[src/rtl/sequence_player_pkg.sv]
// Shared game definitions for the sequence player: FSM encoding, colour-code width
// and the speed-to-step / tick-period mapping.
package sequence_player_pkg;

    localparam int unsigned CodeWidth = 2;
    localparam int unsigned LedWidth  = 1 << CodeWidth;

    typedef enum logic [1:0] {
        StIdle,
        StShow,
        StGap,
        StFinish
    } state_e;

    // Speed 0 is treated as speed 1.
    function automatic int unsigned speed_to_step(input logic [1:0] speed);
        case (speed)
            2'd2:    return 2;
            2'd3:    return 4;
            default: return 1;
        endcase
    endfunction

    // Tick period in cycles: ceil(freq / step) + 1.
    function automatic int unsigned tick_period(input int unsigned freq, input logic [1:0] speed);
        int unsigned step;
        step = speed_to_step(speed);
        return (freq + step - 1) / step + 1;
    endfunction

endpackage

[src/rtl/rate_divider.sv]
// Tick generator: after a start pulse, raises enable for one cycle every tick_period cycles.
module rate_divider
    import sequence_player_pkg::*;
#(
    parameter int unsigned CLOCK_FREQUENCY = 50000000
) (
    input  logic       clock,
    input  logic       reset,
    input  logic       start,
    input  logic [1:0] speed,
    output logic       enable
);

    logic [31:0] count_q, count_d;
    logic        running_q, running_d;
    logic [31:0] period;

    assign period = tick_period(CLOCK_FREQUENCY, speed);

    // Count runs 1..period; the first enable lands period cycles after start is sampled.
    always_comb begin
        enable    = running_q && (count_q == period);
        count_d   = count_q;
        running_d = running_q;
        if (start) begin
            count_d   = 32'd1;
            running_d = 1'b1;
        end else if (running_q) begin
            count_d = enable ? 32'd1 : count_q + 32'd1;
        end
    end

    always_ff @(posedge clock) begin
        if (reset) begin
            count_q   <= 32'd0;
            running_q <= 1'b0;
        end else begin
            count_q   <= count_d;
            running_q <= running_d;
        end
    end

endmodule

[src/rtl/sequence_player.sv]
// Plays a latched sequence of colour codes on a one-hot LED display, alternating
// SHOW and GAP phases paced by the rate divider.
module sequence_player
    import sequence_player_pkg::*;
#(
    parameter int unsigned CLOCK_FREQUENCY = 50000000,
    parameter int unsigned MAX_LEN         = 16
) (
    input  logic                          clock,
    input  logic                          reset,
    input  logic                          play,
    input  logic [1:0]                    speed,
    input  logic [4:0]                    length,
    input  logic [CodeWidth*MAX_LEN-1:0]  seq_data,
    output logic [LedWidth-1:0]           led,
    output logic [3:0]                    index,
    output logic                          busy,
    output logic                          done
);

    localparam logic [4:0] MaxLength = 5'(MAX_LEN);

    state_e                         state_q, state_d;
    logic [4:0]                     len_q;
    logic [CodeWidth*MAX_LEN-1:0]   data_q;
    logic [1:0]                     speed_q;
    logic [3:0]                     index_q, index_d;
    logic [LedWidth-1:0]            led_q, led_d;
    logic                           busy_q, done_q;

    logic                           accept;
    logic                           tick;
    logic [4:0]                     length_clamped;
    logic [3:0]                     last_index;
    logic [CodeWidth*MAX_LEN-1:0]   data_src;
    logic [CodeWidth-1:0]           codes [MAX_LEN];

    assign accept         = (state_q == StIdle) && play;
    assign length_clamped = (length > MaxLength) ? MaxLength : length;
    assign last_index     = 4'(len_q - 5'd1);
    // The first step is lit on the accepting edge, before the latch holds the new data.
    assign data_src       = accept ? seq_data : data_q;

    always_comb begin
        for (int i = 0; i < MAX_LEN; i++) begin
            codes[i] = data_src[CodeWidth*i +: CodeWidth];
        end
    end

    rate_divider #(
        .CLOCK_FREQUENCY(CLOCK_FREQUENCY)
    ) u_rate_divider (
        .clock  (clock),
        .reset  (reset),
        .start  (accept),
        .speed  (speed_q),
        .enable (tick)
    );

    always_comb begin
        state_d = state_q;
        index_d = index_q;
        unique case (state_q)
            StIdle: begin
                if (play) begin
                    index_d = 4'd0;
                    state_d = (length_clamped == 5'd0) ? StFinish : StShow;
                end
            end
            StShow: begin
                if (tick) begin
                    state_d = StGap;
                end
            end
            StGap: begin
                if (tick) begin
                    if (index_q == last_index) begin
                        state_d = StFinish;
                    end else begin
                        index_d = index_q + 4'd1;
                        state_d = StShow;
                    end
                end
            end
            StFinish: begin
                state_d = StIdle;
            end
            default: state_d = StIdle;
        endcase
    end

    always_comb begin
        led_d = '0;
        if (state_d == StShow) begin
            led_d = LedWidth'(1) << codes[index_d];
        end
    end

    always_ff @(posedge clock) begin
        if (reset) begin
            state_q <= StIdle;
            index_q <= 4'd0;
            led_q   <= '0;
            busy_q  <= 1'b0;
            done_q  <= 1'b0;
        end else begin
            state_q <= state_d;
            index_q <= index_d;
            led_q   <= led_d;
            busy_q  <= (state_d != StIdle);
            done_q  <= (state_q == StFinish);
        end
    end

    always_ff @(posedge clock) begin
        if (!reset && accept) begin
            len_q   <= length_clamped;
            data_q  <= seq_data;
            speed_q <= (speed == 2'd0) ? 2'd1 : speed;
        end
    end

    assign led   = led_q;
    assign index = index_q;
    assign busy  = busy_q;
    assign done  = done_q;

endmodule

[config.mk]
export PLATFORM = asap7
export DESIGN_NAME = sequence_player
export DESIGN_NICKNAME = d
export VERILOG_FILES = /design/src/rtl/sequence_player_pkg.sv /design/src/rtl/rate_divider.sv /design/src/rtl/sequence_player.sv
export SDC_FILE = /design/constraint.sdc
export NUM_CORES = 1
export LEC_CHECK = 0
export ABC_CLOCK_PERIOD_IN_PS = 1087
export BUFFER_PORTS_ARGS = -buffer_cell BUFx3_ASAP7_75t_R
export CAP_MARGIN = 20
export CORE_MARGIN = 1.2
export CORE_UTILIZATION = 25
export CORNER = BC
export CTS_BUF_LIST = BUFx2_ASAP7_75t_R
export DETAILED_ROUTE_END_ITERATION = 16
export GPL_TIMING_DRIVEN = 0
export MAX_ROUTING_LAYER = M5
export SLEW_MARGIN = 15
export SYNTH_ARGS = -nofsm -noshare
export SYNTH_HDL_FRONTEND = slang
export SYNTH_SLANG_ARGS = --single-unit
[constraint.sdc]
# times in ps, capacitances in fF
create_clock -name clock -period 1087 [get_ports clock]
set_input_delay 108.7 -clock clock [delete_from_list [all_inputs] [get_ports clock]]
set_output_delay 108.7 -clock clock [all_outputs]
set_load 1 [all_outputs]
[asap7_excerpts/config.mk]
# From asap7/config.mk (excerpt)
# A value set with ?= is a default, which the design's own settings replace.
export DONT_USE_CELLS          = *x1p*_ASAP7* *xp*_ASAP7*
export DONT_USE_CELLS          += SDF* ICG*
export MIN_ROUTING_LAYER       ?= M2
export MIN_CLK_ROUTING_LAYER   ?= M4
export MAX_ROUTING_LAYER       ?= M7
[asap7_excerpts/tech.lef]
# From asap7/lef/asap7_tech_1x_201209.lef (excerpt)
LAYER M2
  TYPE ROUTING ;
  DIRECTION HORIZONTAL ;
  WIDTH 0.018 ;
  PITCH 0.045 0.036 ;
END M2
LAYER M3
  TYPE ROUTING ;
  DIRECTION VERTICAL ;
  PITCH 0.036 ;
  WIDTH 0.018 ;
END M3
LAYER M4
  TYPE ROUTING ;
  DIRECTION HORIZONTAL ;
  PITCH 0.048 ;
  WIDTH 0.024 ;
END M4
LAYER M5
  TYPE ROUTING ;
  DIRECTION VERTICAL ;
  PITCH 0.048 ;
  WIDTH 0.024 ;
END M5
LAYER M6
  TYPE ROUTING ;
  DIRECTION HORIZONTAL ;
  PITCH 0.064 ;
  WIDTH 0.032 ;
END M6
LAYER M7
  TYPE ROUTING ;
  DIRECTION VERTICAL ;
  PITCH 0.064 ;
  WIDTH 0.032 ;
  TYPE ROUTING ;
  DIRECTION VERTICAL ;
END M7
# From asap7/lef/asap7sc7p5t_28_R_1x_220121a.lef (excerpt)
SITE asap7sc7p5t
  CLASS CORE ;
  SIZE 0.054 BY 0.270 ;
END asap7sc7p5t
[asap7_excerpts/setRC.tcl]
# From asap7/setRC.tcl (excerpt)
# Resistance in kohm and capacitance in fF, per um of wire. Final timing uses extracted values instead.
set_layer_rc -layer M2 -resistance 4.62311E-02 -capacitance 1.84542E-01
set_layer_rc -layer M3 -resistance 3.63251E-02 -capacitance 1.53955E-01
set_layer_rc -layer M4 -resistance 2.03083E-02 -capacitance 1.89434E-01
set_layer_rc -layer M5 -resistance 1.93005E-02 -capacitance 1.71593E-01
set_layer_rc -layer M6 -resistance 1.18619E-02 -capacitance 1.76146E-01
set_layer_rc -layer M7 -resistance 1.25311E-02 -capacitance 1.47030E-01
set_wire_rc -signal -resistance 3.23151E-02 -capacitance 1.73323E-01
set_wire_rc -clock -resistance 5.13971E-02 -capacitance 1.44549E-01
[asap7_excerpts/cells.lib]
/* An excerpt, not the whole library; the values are those that the flow read. Cells: for some kinds
   of gate, the type with the most instances after synthesis of the first run. It also covers part
   of the worst setup path after synthesis of the first run. Delay tables are given for some arcs of
   that path, cut to the rows and columns near its slews and loads. Units and nominal conditions,
   the same in each file, are given once. Everything else is left out. */
/* asap7/lib/NLDM/asap7sc7p5t_AO_RVT_FF_nldm_211120.lib.gz */
library (asap7sc7p5t_AO_RVT_FF_nldm_211120) {
  delay_model : table_lookup;
  capacitive_load_unit (1,ff);
  leakage_power_unit : "1pW";
  time_unit : "1ps";
  voltage_unit : "1V";
  nom_temperature : 0;
  nom_voltage : 0.77;
  operating_conditions (PVT_0P77V_0C) {
    process : 1;
    temperature : 0;
    voltage : 0.77;
  }
  cell (AO21x1_ASAP7_75t_R) {
    area : 0.08748;
    leakage_power () {
      value : 82.0151;
    }
    pin (Y) {
      direction : output;
      function : "(A1 * A2) + (B)";
    }
    pin (A1) {
      direction : input;
      capacitance : 0.620008;
    }
    pin (A2) {
      direction : input;
      capacitance : 0.634173;
    }
    pin (B) {
      direction : input;
      capacitance : 0.634463;
    }
  }
}
/* asap7/lib/NLDM/asap7sc7p5t_SIMPLE_RVT_FF_nldm_211120.lib.gz */
library (asap7sc7p5t_SIMPLE_RVT_FF_nldm_250407) {
  lu_table_template (delay_template_7x7) {
    variable_1 : input_net_transition;
    variable_2 : total_output_net_capacitance;
  }
  cell (AND2x4_ASAP7_75t_R) {
    area : 0.1458;
    pin (Y) {
      direction : output;
      function : "(A * B)";
      timing () {
        related_pin : "B";
        timing_sense : positive_unate;
        timing_type : combinational;
        cell_rise (delay_template_7x7) {
          index_1 ("5, 10, 20");
          index_2 ("2.88, 5.76");
          values ( \
            "14.0492, 16.5452", \
            "15.5063, 17.9984", \
            "18.0845, 20.5913" \
          );
        }
      }
    }
    pin (A) {
      direction : input;
      capacitance : 1.12829;
    }
    pin (B) {
      direction : input;
      capacitance : 1.0873;
    }
  }
  cell (NOR2x1_ASAP7_75t_R) {
    area : 0.08748;
    cell_leakage_power : 45.8729;
    leakage_power () {
      value : 45.8729;
    }
    pin (Y) {
      direction : output;
      function : "(!A * !B)";
    }
    pin (A) {
      direction : input;
      capacitance : 1.08944;
    }
    pin (B) {
      direction : input;
      capacitance : 1.10419;
    }
  }
  cell (OR3x1_ASAP7_75t_R) {
    area : 0.08748;
    pin (Y) {
      direction : output;
      function : "(A) + (B) + (C)";
      timing () {
        related_pin : "C";
        timing_sense : positive_unate;
        timing_type : combinational;
        cell_fall (delay_template_7x7) {
          index_1 ("10, 20, 40");
          index_2 ("1.44, 2.88, 5.76, 11.52");
          values ( \
            "23.1986, 27.4568, 34.8433, 48.5186", \
            "24.8895, 29.1497, 36.5426, 50.231", \
            "27.5249, 31.9081, 39.4055, 53.1461" \
          );
        }
      }
    }
    pin (A) {
      direction : input;
      capacitance : 0.653695;
    }
    pin (B) {
      direction : input;
      capacitance : 0.613187;
    }
    pin (C) {
      direction : input;
      capacitance : 0.646268;
    }
  }
  cell (XOR2x2_ASAP7_75t_R) {
    area : 0.16038;
    pin (Y) {
      direction : output;
      function : "(A * !B) + (!A * B)";
      timing () {
        related_pin : "B";
        timing_sense : non_unate;
        timing_type : combinational;
        cell_rise (delay_template_7x7) {
          index_1 ("10, 20");
          index_2 ("1.44, 2.88, 5.76");
          values ( \
            "25.3921, 28.0178, 32.4869", \
            "28.3523, 30.9757, 35.4471" \
          );
        }
      }
    }
    pin (A) {
      direction : input;
      capacitance : 0.995826;
    }
    pin (B) {
      direction : input;
      capacitance : 1.08174;
    }
  }
}
/* asap7/lib/NLDM/asap7sc7p5t_SEQ_RVT_FF_nldm_220123.lib */
library (asap7sc7p5t_SEQ_RVT_FF_nldm_220123) {
  lu_table_template (delay_template_7x7) {
    variable_1 : input_net_transition;
    variable_2 : total_output_net_capacitance;
  }
  cell (DFFHQNx1_ASAP7_75t_R) {
    area : 0.2916;
    leakage_power () {
      value : 150.698;
    }
    pin (QN) {
      direction : output;
      function : "IQN";
      timing () {
        related_pin : "CLK";
        timing_sense : non_unate;
        timing_type : rising_edge;
        cell_fall (delay_template_7x7) {
          index_1 ("5, 10");
          index_2 ("2.88, 5.76, 11.52");
          values ( \
            "41.5655, 50.4255, 65.2031", \
            "43.095, 51.954, 66.7169" \
          );
        }
      }
    }
    pin (CLK) {
      direction : input;
      capacitance : 0.52201;
    }
    pin (D) {
      direction : input;
      capacitance : 0.62135;
    }
    ff (IQN,IQNN) {
      clocked_on : "CLK";
      next_state : "!D";
    }
  }
}
# After elaboration in Yosys (flattened, before gate mapping)
# Index checks and enable logic that the tools add are counted.
dict set report op_classes {
  reduce_logical 11
  addsub 6
  n_mux 19
  div 1
  n_eq_ne 8
  shift 1
  n_bitwise 2
  n_lt_le_gt_ge 2
}
# operator count
set ops {}
lappend ops {{adder 32 x 1 -> 32 bit (second input constant)} 2}
lappend ops {{two-way mux 32 bit} 2}
lappend ops {{divider 32 x 32 -> 32 bit} 1}
lappend ops {{== test 32 bit} 1}
lappend ops {{subtractor 32 x 1 -> 32 bit (second input constant)} 1}
lappend ops {{adder 26 x 3 -> 27 bit (first input constant)} 1}
lappend ops {{two-way mux 2 bit} 7}
lappend ops {{two-way mux 4 bit} 3}
lappend ops {{binary-select mux 2 bit (select 4 bit)} 1}
lappend ops {{== test 2 bit (second input constant)} 4}
lappend ops {{case mux 2 bit (4 select lines)} 1}
lappend ops {{case mux 4 bit (2 select lines)} 1}
lappend ops {{case mux 3 bit (2 select lines)} 1}
lappend ops {{greater-or-equal comparator 5 bit (second input constant)} 1}
lappend ops {{greater-than comparator 5 bit (second input constant)} 1}
lappend ops {{logical NOT 5 bit} 1}
lappend ops {{two-way mux 5 bit} 1}
lappend ops {{inverter 4 -> 5 bit} 1}
lappend ops {{adder 4 x 1 -> 4 bit (second input constant)} 1}
lappend ops {{== test 2 x 1 -> 1 bit (second input constant)} 2}
lappend ops {{== test 4 bit} 1}
lappend ops {{logical NOT 2 bit} 2}
lappend ops {{nonzero test 2 bit} 2}
lappend ops {{OR reduction 2 bit} 2}
lappend ops {{6 further kinds} 9}
dict set report word_totals {
  in_bits 42
  regBits 83
}

# Logic depth before layout (Yosys ltp)
# Gate-level depths: netlist of the first run.
dict set report depth {
  ltp_word 15
  ltp_mapped 12
  depth_no_buf 10
}

# Modules after synthesis
# A second synthesis of the first run with hierarchy kept.
dict set report unflattened {
  hier_cells 550
  hier_area_um2 68.832
}
# module n_inst cells_each area_each_um2
set modules_own_cells {}
lappend modules_own_cells {sequence_player 1 350 42.967}
lappend modules_own_cells {rate_divider 1 200 25.865}

# Worst setup path after synthesis of the first run
# Ideal clock, no wire load.
dict set report synth_path {
  path_kind {register to register}
  from {register u_rate_divider.running_q}
  to {register u_rate_divider.count_q[31]}
  t_arrival_ps 369.1
  path_slack_ps 703.0
  synth_period_minus_slack_ps 384.0
  stages_incl_launch_ff 11
  n_path_buf 0
  setup_ps 14.9
  cell_sequence {DFFHQNx1 OR5x1 OR5x1 OR5x1 OR4x1 OR3x1 OR2x2 OR3x1 OR4x1 XOR2x2 AND2x4}
}
dict set report synth_via {
  elab_chain_cells 2
}
# element line_no
set synth_lines {}
lappend synth_lines {{from (decl)} rate_divider.sv:15} ;# logic running_q, running_d;
lappend synth_lines {{from (signal assigned)} rate_divider.sv:39} ;# running_q <= running_d;
lappend synth_lines {{logical AND 1 bit} rate_divider.sv:22} ;# enable = running_q && (count_q == period);
lappend synth_lines {{two-way mux 32 bit} rate_divider.sv:29} ;# count_d = enable ? 32'd1 : count_q + 32'd1;
lappend synth_lines {{to (signal assigned)} rate_divider.sv:38} ;# count_q <= count_d;
lappend synth_lines {{to (decl)} rate_divider.sv:14} ;# logic [31:0] count_q, count_d;
# Parallel ways exist; a longest one is shown, timed or not.
# A chain may end at the register's enable or synchronous reset.

# Final worst setup path of the first run
# Same ends and word-level chain as after synthesis.

# The excerpt's cells in the synthesized netlist of the first run
# cell count area_um2
set synth_cells_by_type {}
lappend synth_cells_by_type {DFFHQNx1 83 24.203}
lappend synth_cells_by_type {AO21x1 62 5.424}
lappend synth_cells_by_type {NOR2x1 59 5.161}
lappend synth_cells_by_type {OR3x1 40 3.499}
lappend synth_cells_by_type {XOR2x2 3 0.481}
lappend synth_cells_by_type {AND2x4 1 0.146}
lappend synth_cells_by_type {{types not in the excerpt (27)} 315 30.268}
lappend synth_cells_by_type {total 563 69.182}

# Worst setup path after synthesis of the first run, arc by arc
# Ideal clock, no wire load.
dict set report synth_path_start {
  path_kind {register to register}
  launch_clock_arrival_ps 0.0
}
# cell pins edges in_slew_ps load_fF cell_delay_ps out_arrival_ps
set synth_path_arcs {}
lappend synth_path_arcs {DFFHQNx1 {CLK to QN} {rise to fall} 0.0 4.68 45.6 45.6}
lappend synth_path_arcs {OR5x1 {A to Y} {fall to fall} 33.1 3.42 41.6 87.1}
lappend synth_path_arcs {OR5x1 {D to Y} {fall to fall} 25.4 3.42 44.3 131.4}
lappend synth_path_arcs {OR5x1 {D to Y} {fall to fall} 25.4 3.88 45.6 177.0}
lappend synth_path_arcs {OR4x1 {D to Y} {fall to fall} 27.6 2.90 36.4 213.4}
lappend synth_path_arcs {OR3x1 {C to Y} {fall to fall} 21.2 2.90 29.4 242.8}
lappend synth_path_arcs {OR2x2 {B to Y} {fall to fall} 19.2 4.54 25.3 268.1}
lappend synth_path_arcs {OR3x1 {C to Y} {fall to fall} 15.8 3.53 30.1 298.2}
lappend synth_path_arcs {OR4x1 {D to Y} {fall to fall} 22.1 1.68 31.7 329.9}
lappend synth_path_arcs {XOR2x2 {B to Y} {fall to rise} 15.1 1.09 26.3 356.2}
lappend synth_path_arcs {AND2x4 {B to Y} {rise to rise} 8.0 0.62 13.0 369.1}
dict set report synth_capture {
  t_arrival_ps 369.1
  required_time_ps 1072.1
  path_slack_ps 703.0
}

==> qor.yml, run 1 <==
routing:
  m2Wirelength_um: 680
  wl_m3_um: 686
  ant_nets: 0
  dr_wl_m4_um: 114
  viasPerCell: 6.89
  drtIter0Drc: 104
  routed_wl_um: 1550
  wl_per_cell_um: 2.06
  dr.pass1.iters: 4
  drc: 0
  vias: 5172
final_layout:
  multi_input_area_um2: 41.2
  drive_gt1_frac: 0.310
  num_antenna_cells: 0
  nFillCells: 1263
  seq_area_um2: 24.2
  nets: 666
  synthToLayoutAreaGrowth_pct: 13.2
  final_core_util: 0.287
logic_synthesis:
  synth_top_area_cell: "DFFHQNx1"
  synth_adder_area_share: 0
  synth_nets: 605
  synth_compound_area_frac: 0.207
  yosysWarnings: 1
  synth_flop_cell: "DFFHQNx1"
  ys_ff_latch: 83
  async_flop_share: 0
  yosysUniqueCellTypes: 33
  synth_top_cell_area_share: 0.350
  synth_seq_area_share: 0.350
  synth_area_leaders: "DFFHQNx1, AO21x1, NOR2x1, NAND2x1, AND3x1"
  synth-xor-area-share: 0.0185
  syn_inst: 563
  yosys.area_share.simple: 0.371
  syn_area_per_cell_um2: 0.123
  syn-cell-area_um2: 69.2
  synth_comb_area_leader: "simple AND/OR/NAND/NOR gates"
clock_network:
  cts_tree: "done"
  cts_setup_buffers: 0
  clk_pin_slew_ps: 29
  cts-hold-fix-buffers: 0
  clock_latency_ps: 50
  cts_max_path_buffers: 2
  htree_levels: 3
  cts-root-buf: "BUFx2"
  cts_resized: 0
  cts.sinks: 83
  cts_buffers: 9
worst_setup_path:
  rrSetupSlack_ps: 681
  cp-start-kind: "flip-flop"
  cp.arrival_ps: 449
  end_kind: "flip-flop"
  cp_max_fo: 6
  cp.required_ps: 1130
  path_class: "reg2reg"
power:
  leakage_uw: 0.0480
  powerDensity_nw_per_um2: 3310
  ir_drop_uv: 900
global_route:
  grt_use_total: 0.0665
  grt_pass1_vias: 4665
  grt_max_degree: 14
  grt_pass1_wl_um: 2370
  overflow: 0
floorplan:
  die_area_um2: 362
  die_w_um: 19.0
  chipHeight_um: 19.0
  rows: 61
  pin_count: 52
  start_util: 0.253
  coreArea_um2: 273
sta:
  fin_hold_ws_ps: 47.9
  hold_viol: 0
  setup_violations: 0
  maxSlewViolCount: 0
  tns_ps: 0
  min_period_ps: 406
  fin_crit_sh: 0.374
  skew_ps: 4.25
  worstMarginPinSlew_ps: 69.1
  max_slew_margin: 0.784
  rsz0062_at_grt: "false"
  clock.fmax_ghz: 2.46
worst_hold_path:
  hold_path.class: "reg2reg"
flow_run:
  drv_cap: 0
outcome:
  status: "complete, no violations"
placed_design:
  port_buffers: 50
  dp_hpwl_um: 1200
  place_congestion: 0.599
area by class of cell:
class,instances,share of cell area
buffer,33,0.0307
clock buffer,12,0.0112
clock inverter,4,0.00410
inverter,31,0.0173
multi-input combinational,416,0.526
sequential,83,0.309
tap,122,0.0454
timing repair buffer,50,0.0559
worst max-delay path: stages, from the launching register on:
cell	delay, ps
DFFHQNx1	55
OR5x1	45
OR5x1	48
OR5x1	48
OR4x1	38
OR3x1	31
OR2x2	27
OR3x1	32
OR4x1	33
XOR2x2	27
AND2x4	13
cells in the final DEF, fill, tap and decap left out, types with 2 or more instances in the layout:
master	count
OR4x1	12
OR3x1	40
AOI221x1	2
AO31x2	2
OR2x2	21
AO21x1	62
AO32x1	7
NAND3x1	3
NOR2x1	59
OA22x2	4
AOI21x1	4
AND5x1	4
OA31x2	3
OA33x2	3
OAI21x1	3
OA211x2	5
OA21x2	19
AND4x1	11
AND3x1	44
XNOR2x2	5
AO211x2	3
NAND2x1	50
INVx1	31
AO22x1	2
BUFx2	45
AO221x1	7
XOR2x2	3
OR5x1	9
AND2x2	26
DFFHQNx1	83
BUFx3	50
worst paths after layout:
path                                                       startpoint                                      end  cells after the start
worst min register to register  u_rate_divider.running_q$_SDFFE_PP0P_    u_rate_divider.running_q$_SDFFE_PP0P_                      1
worst max register to register  u_rate_divider.running_q$_SDFFE_PP0P_  u_rate_divider.count_q[31]$_SDFFE_PP0P_                     10
worst max-delay path            u_rate_divider.running_q$_SDFFE_PP0P_  u_rate_divider.count_q[31]$_SDFFE_PP0P_                     10
worst min-delay path            u_rate_divider.running_q$_SDFFE_PP0P_    u_rate_divider.running_q$_SDFFE_PP0P_                      1
stage by stage:
step | total power (uW) | area (um^2) | cells | setup WS [ps]
6_report | 259 | 78.3 | 751 | 681
4_1_cts | 260 | 78.3 | 751 | 682
5_1_grt | 267 | 78.3 | 751 | 672
3_5_place_dp | 205 | 77.1 | 735 | 682
2_1_floorplan | 193 | 69.2 | 563 | 703
3_3_place_gp | 205 | 77.1 | 735 | 682
flip-flops by register name (all words and copies together), names as in the netlist:
register	count
busy	1
data_q	32
done	1
index	4
led	4
len_q	4
speed_q	2
state_q	2
u_rate_divider.count_q	32
u_rate_divider.running_q	1
report_power, final:
part / switching (uW) / leakage [uW] / total [uW] / internal (uW)
Sequential: 8.81 / 0.0132 / 139 / 131
Combinational: 28.1 / 0.0340 / 61.5 / 33.4
Clock: 41.3 / 0.000750 / 58.1 / 16.8
layer usage:
layer | up-vias | share of wire | GRT usage
M6 | 0 | 0 | -
M5 | 0 | 0.041 | 0.0196
M1 | 2113 | - | -
M2 | 2783 | 0.44 | 0.122
M4 | 55 | 0.074 | 0.0167
M7 | - | 0 | -
M3 | 221 | 0.44 | 0.0925
Yosys cell counts, types with 5 or more instances:
library cell / number
OR2x2: 21
OA211x2: 5
NOR2x1: 59
OA21x2: 19
BUFx2: 33
XNOR2x2: 5
INVx1: 31
OR4x1: 12
DFFHQNx1: 83
AND3x1: 44
AO21x1: 62
AND4x1: 11
AO221x1: 7
AO32x1: 7
OR3x1: 40
AND2x2: 26
NAND2x1: 50
OR5x1: 9
cells by family after synthesis:
family | count (synthesis)
buffers and inverters | 64
XOR/XNOR | 8
flip-flops | 83
AO/OA/AOI/OAI | 127
AND/OR/NAND/NOR | 281
Note: power is estimated with default switching activity, not from simulation.
==> run 2: changes to the inputs <==
ABC_CLOCK_PERIOD_IN_PS = 410   (was 1087)
clock period = 410 ps   (was 1087 ps; I/O delays follow)
==> run 2 against run 1 <==
Routed wire length rose by 0.97%. Power rose to 2.7 times the previous value. Flip-flop and latch count did not move. Highest routed layer unchanged. Critical path depth did not move.
==> qor.yml, run 2 (synthesis gave the netlist of run 1 again) <==
floorplan:
  rows: 61  # unchanged
  chipHeight_um: 19.0  # unchanged
  die_w_um: 19.0  # unchanged
  die_area_um2: 362  # unchanged
  coreArea_um2: 273  # unchanged
  pin_count: 52  # unchanged
  start_util: 0.253  # unchanged
routing:
  wl_per_cell_um: 1.98  # -3.6%
  vias: 5318  # +2.8%
  drtIter0Drc: 109  # +4.8%
  dr.pass1.iters: 4  # unchanged
  routed_wl_um: 1560  # +0.97%
  drc: 0  # unchanged
  ant_nets: 0  # unchanged
  viasPerCell: 6.76  # -1.9%
global_route:
  grt_use_total: 0.0666  # +0.000148
  overflow: 0  # unchanged
  grt_pass1_vias: 4737  # +1.5%
  grt_max_degree: 14  # unchanged
  grt_pass1_wl_um: 2380  # +0.46%
final_layout:
  drive_gt1_frac: 0.349  # +0.0389
  synthToLayoutAreaGrowth_pct: 17.1
  nets: 702  # +5.4%
  final_core_util: 0.297  # +0.00993
  num_antenna_cells: 0  # unchanged
  layout_common_cells: "DFFHQNx1, BUFx2, AO21x1"
  layout_commonest_cell: "DFFHQNx1"
  reg.largest.list: "data_q: 32 flops, u_rate_divider.count_q: 32 flops"
worst_setup_path:
  path_class: "reg2reg"
  cp.required_ps: 453  # -677 ps
  cp-start-kind: "flip-flop"
  cp.arrival_ps: 443  # -6 ps
  end_kind: "flip-flop"
  cp_max_fo: 6  # unchanged
sta:
  fin_crit_sh: 0.975  # +0.601
  setup_violations: 0  # unchanged
  skew_ps: 4.74  # +0.499 ps
  tns_ps: 0  # unchanged
  clock.fmax_ghz: 2.50  # +1.6%
  hold_viol: 0  # unchanged
  rsz0062_at_grt: "false"
  maxSlewViolCount: 0  # unchanged
  worstMarginPinSlew_ps: 70.6  # +1.48 ps
  max_slew_margin: 0.779  # -0.00461
  min_period_ps: 400  # -6.57 ps
clock_network:
  clock_latency_ps: 51  # about the same
  clk_pin_slew_ps: 29  # about the same
  cts_max_path_buffers: 2  # unchanged
  cts.sinks: 83  # unchanged
  cts_buffers: 9  # unchanged
  cts-root-buf: "BUFx2"
  htree_levels: 3  # unchanged
  cts_tree: "done"
power:
  powerDensity_nw_per_um2: 8570  # +160%
  leakage_uw: 0.0501  # +4.4%
  ir_drop_uv: 2400  # +170%
placed_design:
  place_congestion: 0.599  # unchanged
  dp_hpwl_um: 1200  # unchanged
  port_buffers: 50  # unchanged
flow_run:
  drv_cap: 0  # unchanged
worst_hold_path:
  hold_path.class: "in2reg"
outcome:
  status: "complete, no violations"
run 2: cell types whose count changed in the layout (fill, tap and decap cells not counted):
cell	previous run	this run
BUFx2	45	76
DFFHQNx2	0	1
DFFHQNx1	83	82
BUFx3	50	55
run 2: what timing repair did:
item                                    CTS  global route
hold endpoints to repair                 23             8
gates resized for setup                   0             1
hold buffers                             23             8
setup buffers                             0             5
endpoints found under the setup margin    0             1
run 2: final timing paths:
| kind | cells after the start | slack (ps) | endpoint | startpoint |
|---|---|---|---|---|
| worst min register to register | 2 | 49 | u_rate_divider.count_q[27]$_SDFFE_PP0P_ | u_rate_divider.count_q[27]$_SDFFE_PP0P_ |
| worst min-delay path | 2 | 5 | data_q[5]$_DFFE_PP_ | seq_data[5] |
| worst max register to register | 10 | 10 | u_rate_divider.count_q[31]$_SDFFE_PP0P_ | u_rate_divider.running_q$_SDFFE_PP0P_ |
| worst max-delay path | 10 | 10 | u_rate_divider.count_q[31]$_SDFFE_PP0P_ | u_rate_divider.running_q$_SDFFE_PP0P_ |
run 2: critical path, cell delays in order (launching register included):
cell and delay, ps:
DFFHQNx2 54, OR5x1 45, OR5x1 46, OR5x1 44
OR4x1 37, OR3x1 31, OR2x2 27, OR3x1 32
OR4x1 33, XOR2x2 27, AND2x4 13
run 2: layer usage:
metal | vias up | wire length, um | GRT usage
M7 | - | 0 | -
M6 | 0 | 0 | -
M5 | 0 | 59 | 0.0190
M4 | 45 | 87 | 0.0135
M3 | 207 | 700 | 0.0937
M2 | 2881 | 713 | 0.125
M1 | 2185 | - | -
run 2: metrics by stage:
| stage | instance area, um^2 | hold WS, ps | total power, uW | std cells | setup slack, ps |
|---|---|---|---|---|---|
| after floorplan | 69.2 | 43.5 | 512 | 563 | 26.0 |
| after global placement | 77.1 | 45.8 | 544 | 735 | 5.13 |
| after detailed placement | 77.1 | 46.1 | 544 | 735 | 4.53 |
| after CTS | 80.0 | 0.0769 | 696 | 774 | 5.09 |
| after global routing | 81.0 | 0.428 | 716 | 787 | 2.20 |
| final | 81.0 | 4.76 | 694 | 787 | 10.3 |
run 2: area by class of cell:
| class | instances | area (um^2) |
|---|---|---|
| clock buffers | 12 | 0.875 |
| multi-input cells | 416 | 41.2 |
| clock inverters | 4 | 0.321 |
| well taps | 122 | 3.56 |
| fillers | 1290 | 192 |
| inverters | 31 | 1.36 |
| plain buffers | 33 | 2.41 |
| repair buffers | 86 | 7.07 |
| flip-flops and latches | 83 | 24.2 |
run 2: power by group:
part	internal (uW)	total [uW]	switching, uW	leakage, uW
clock network	44.6	154	109	0.000750
registers	346	370	23.3	0.0133
logic	93.7	170	76.8	0.0361
total	485	694	210	0.0501
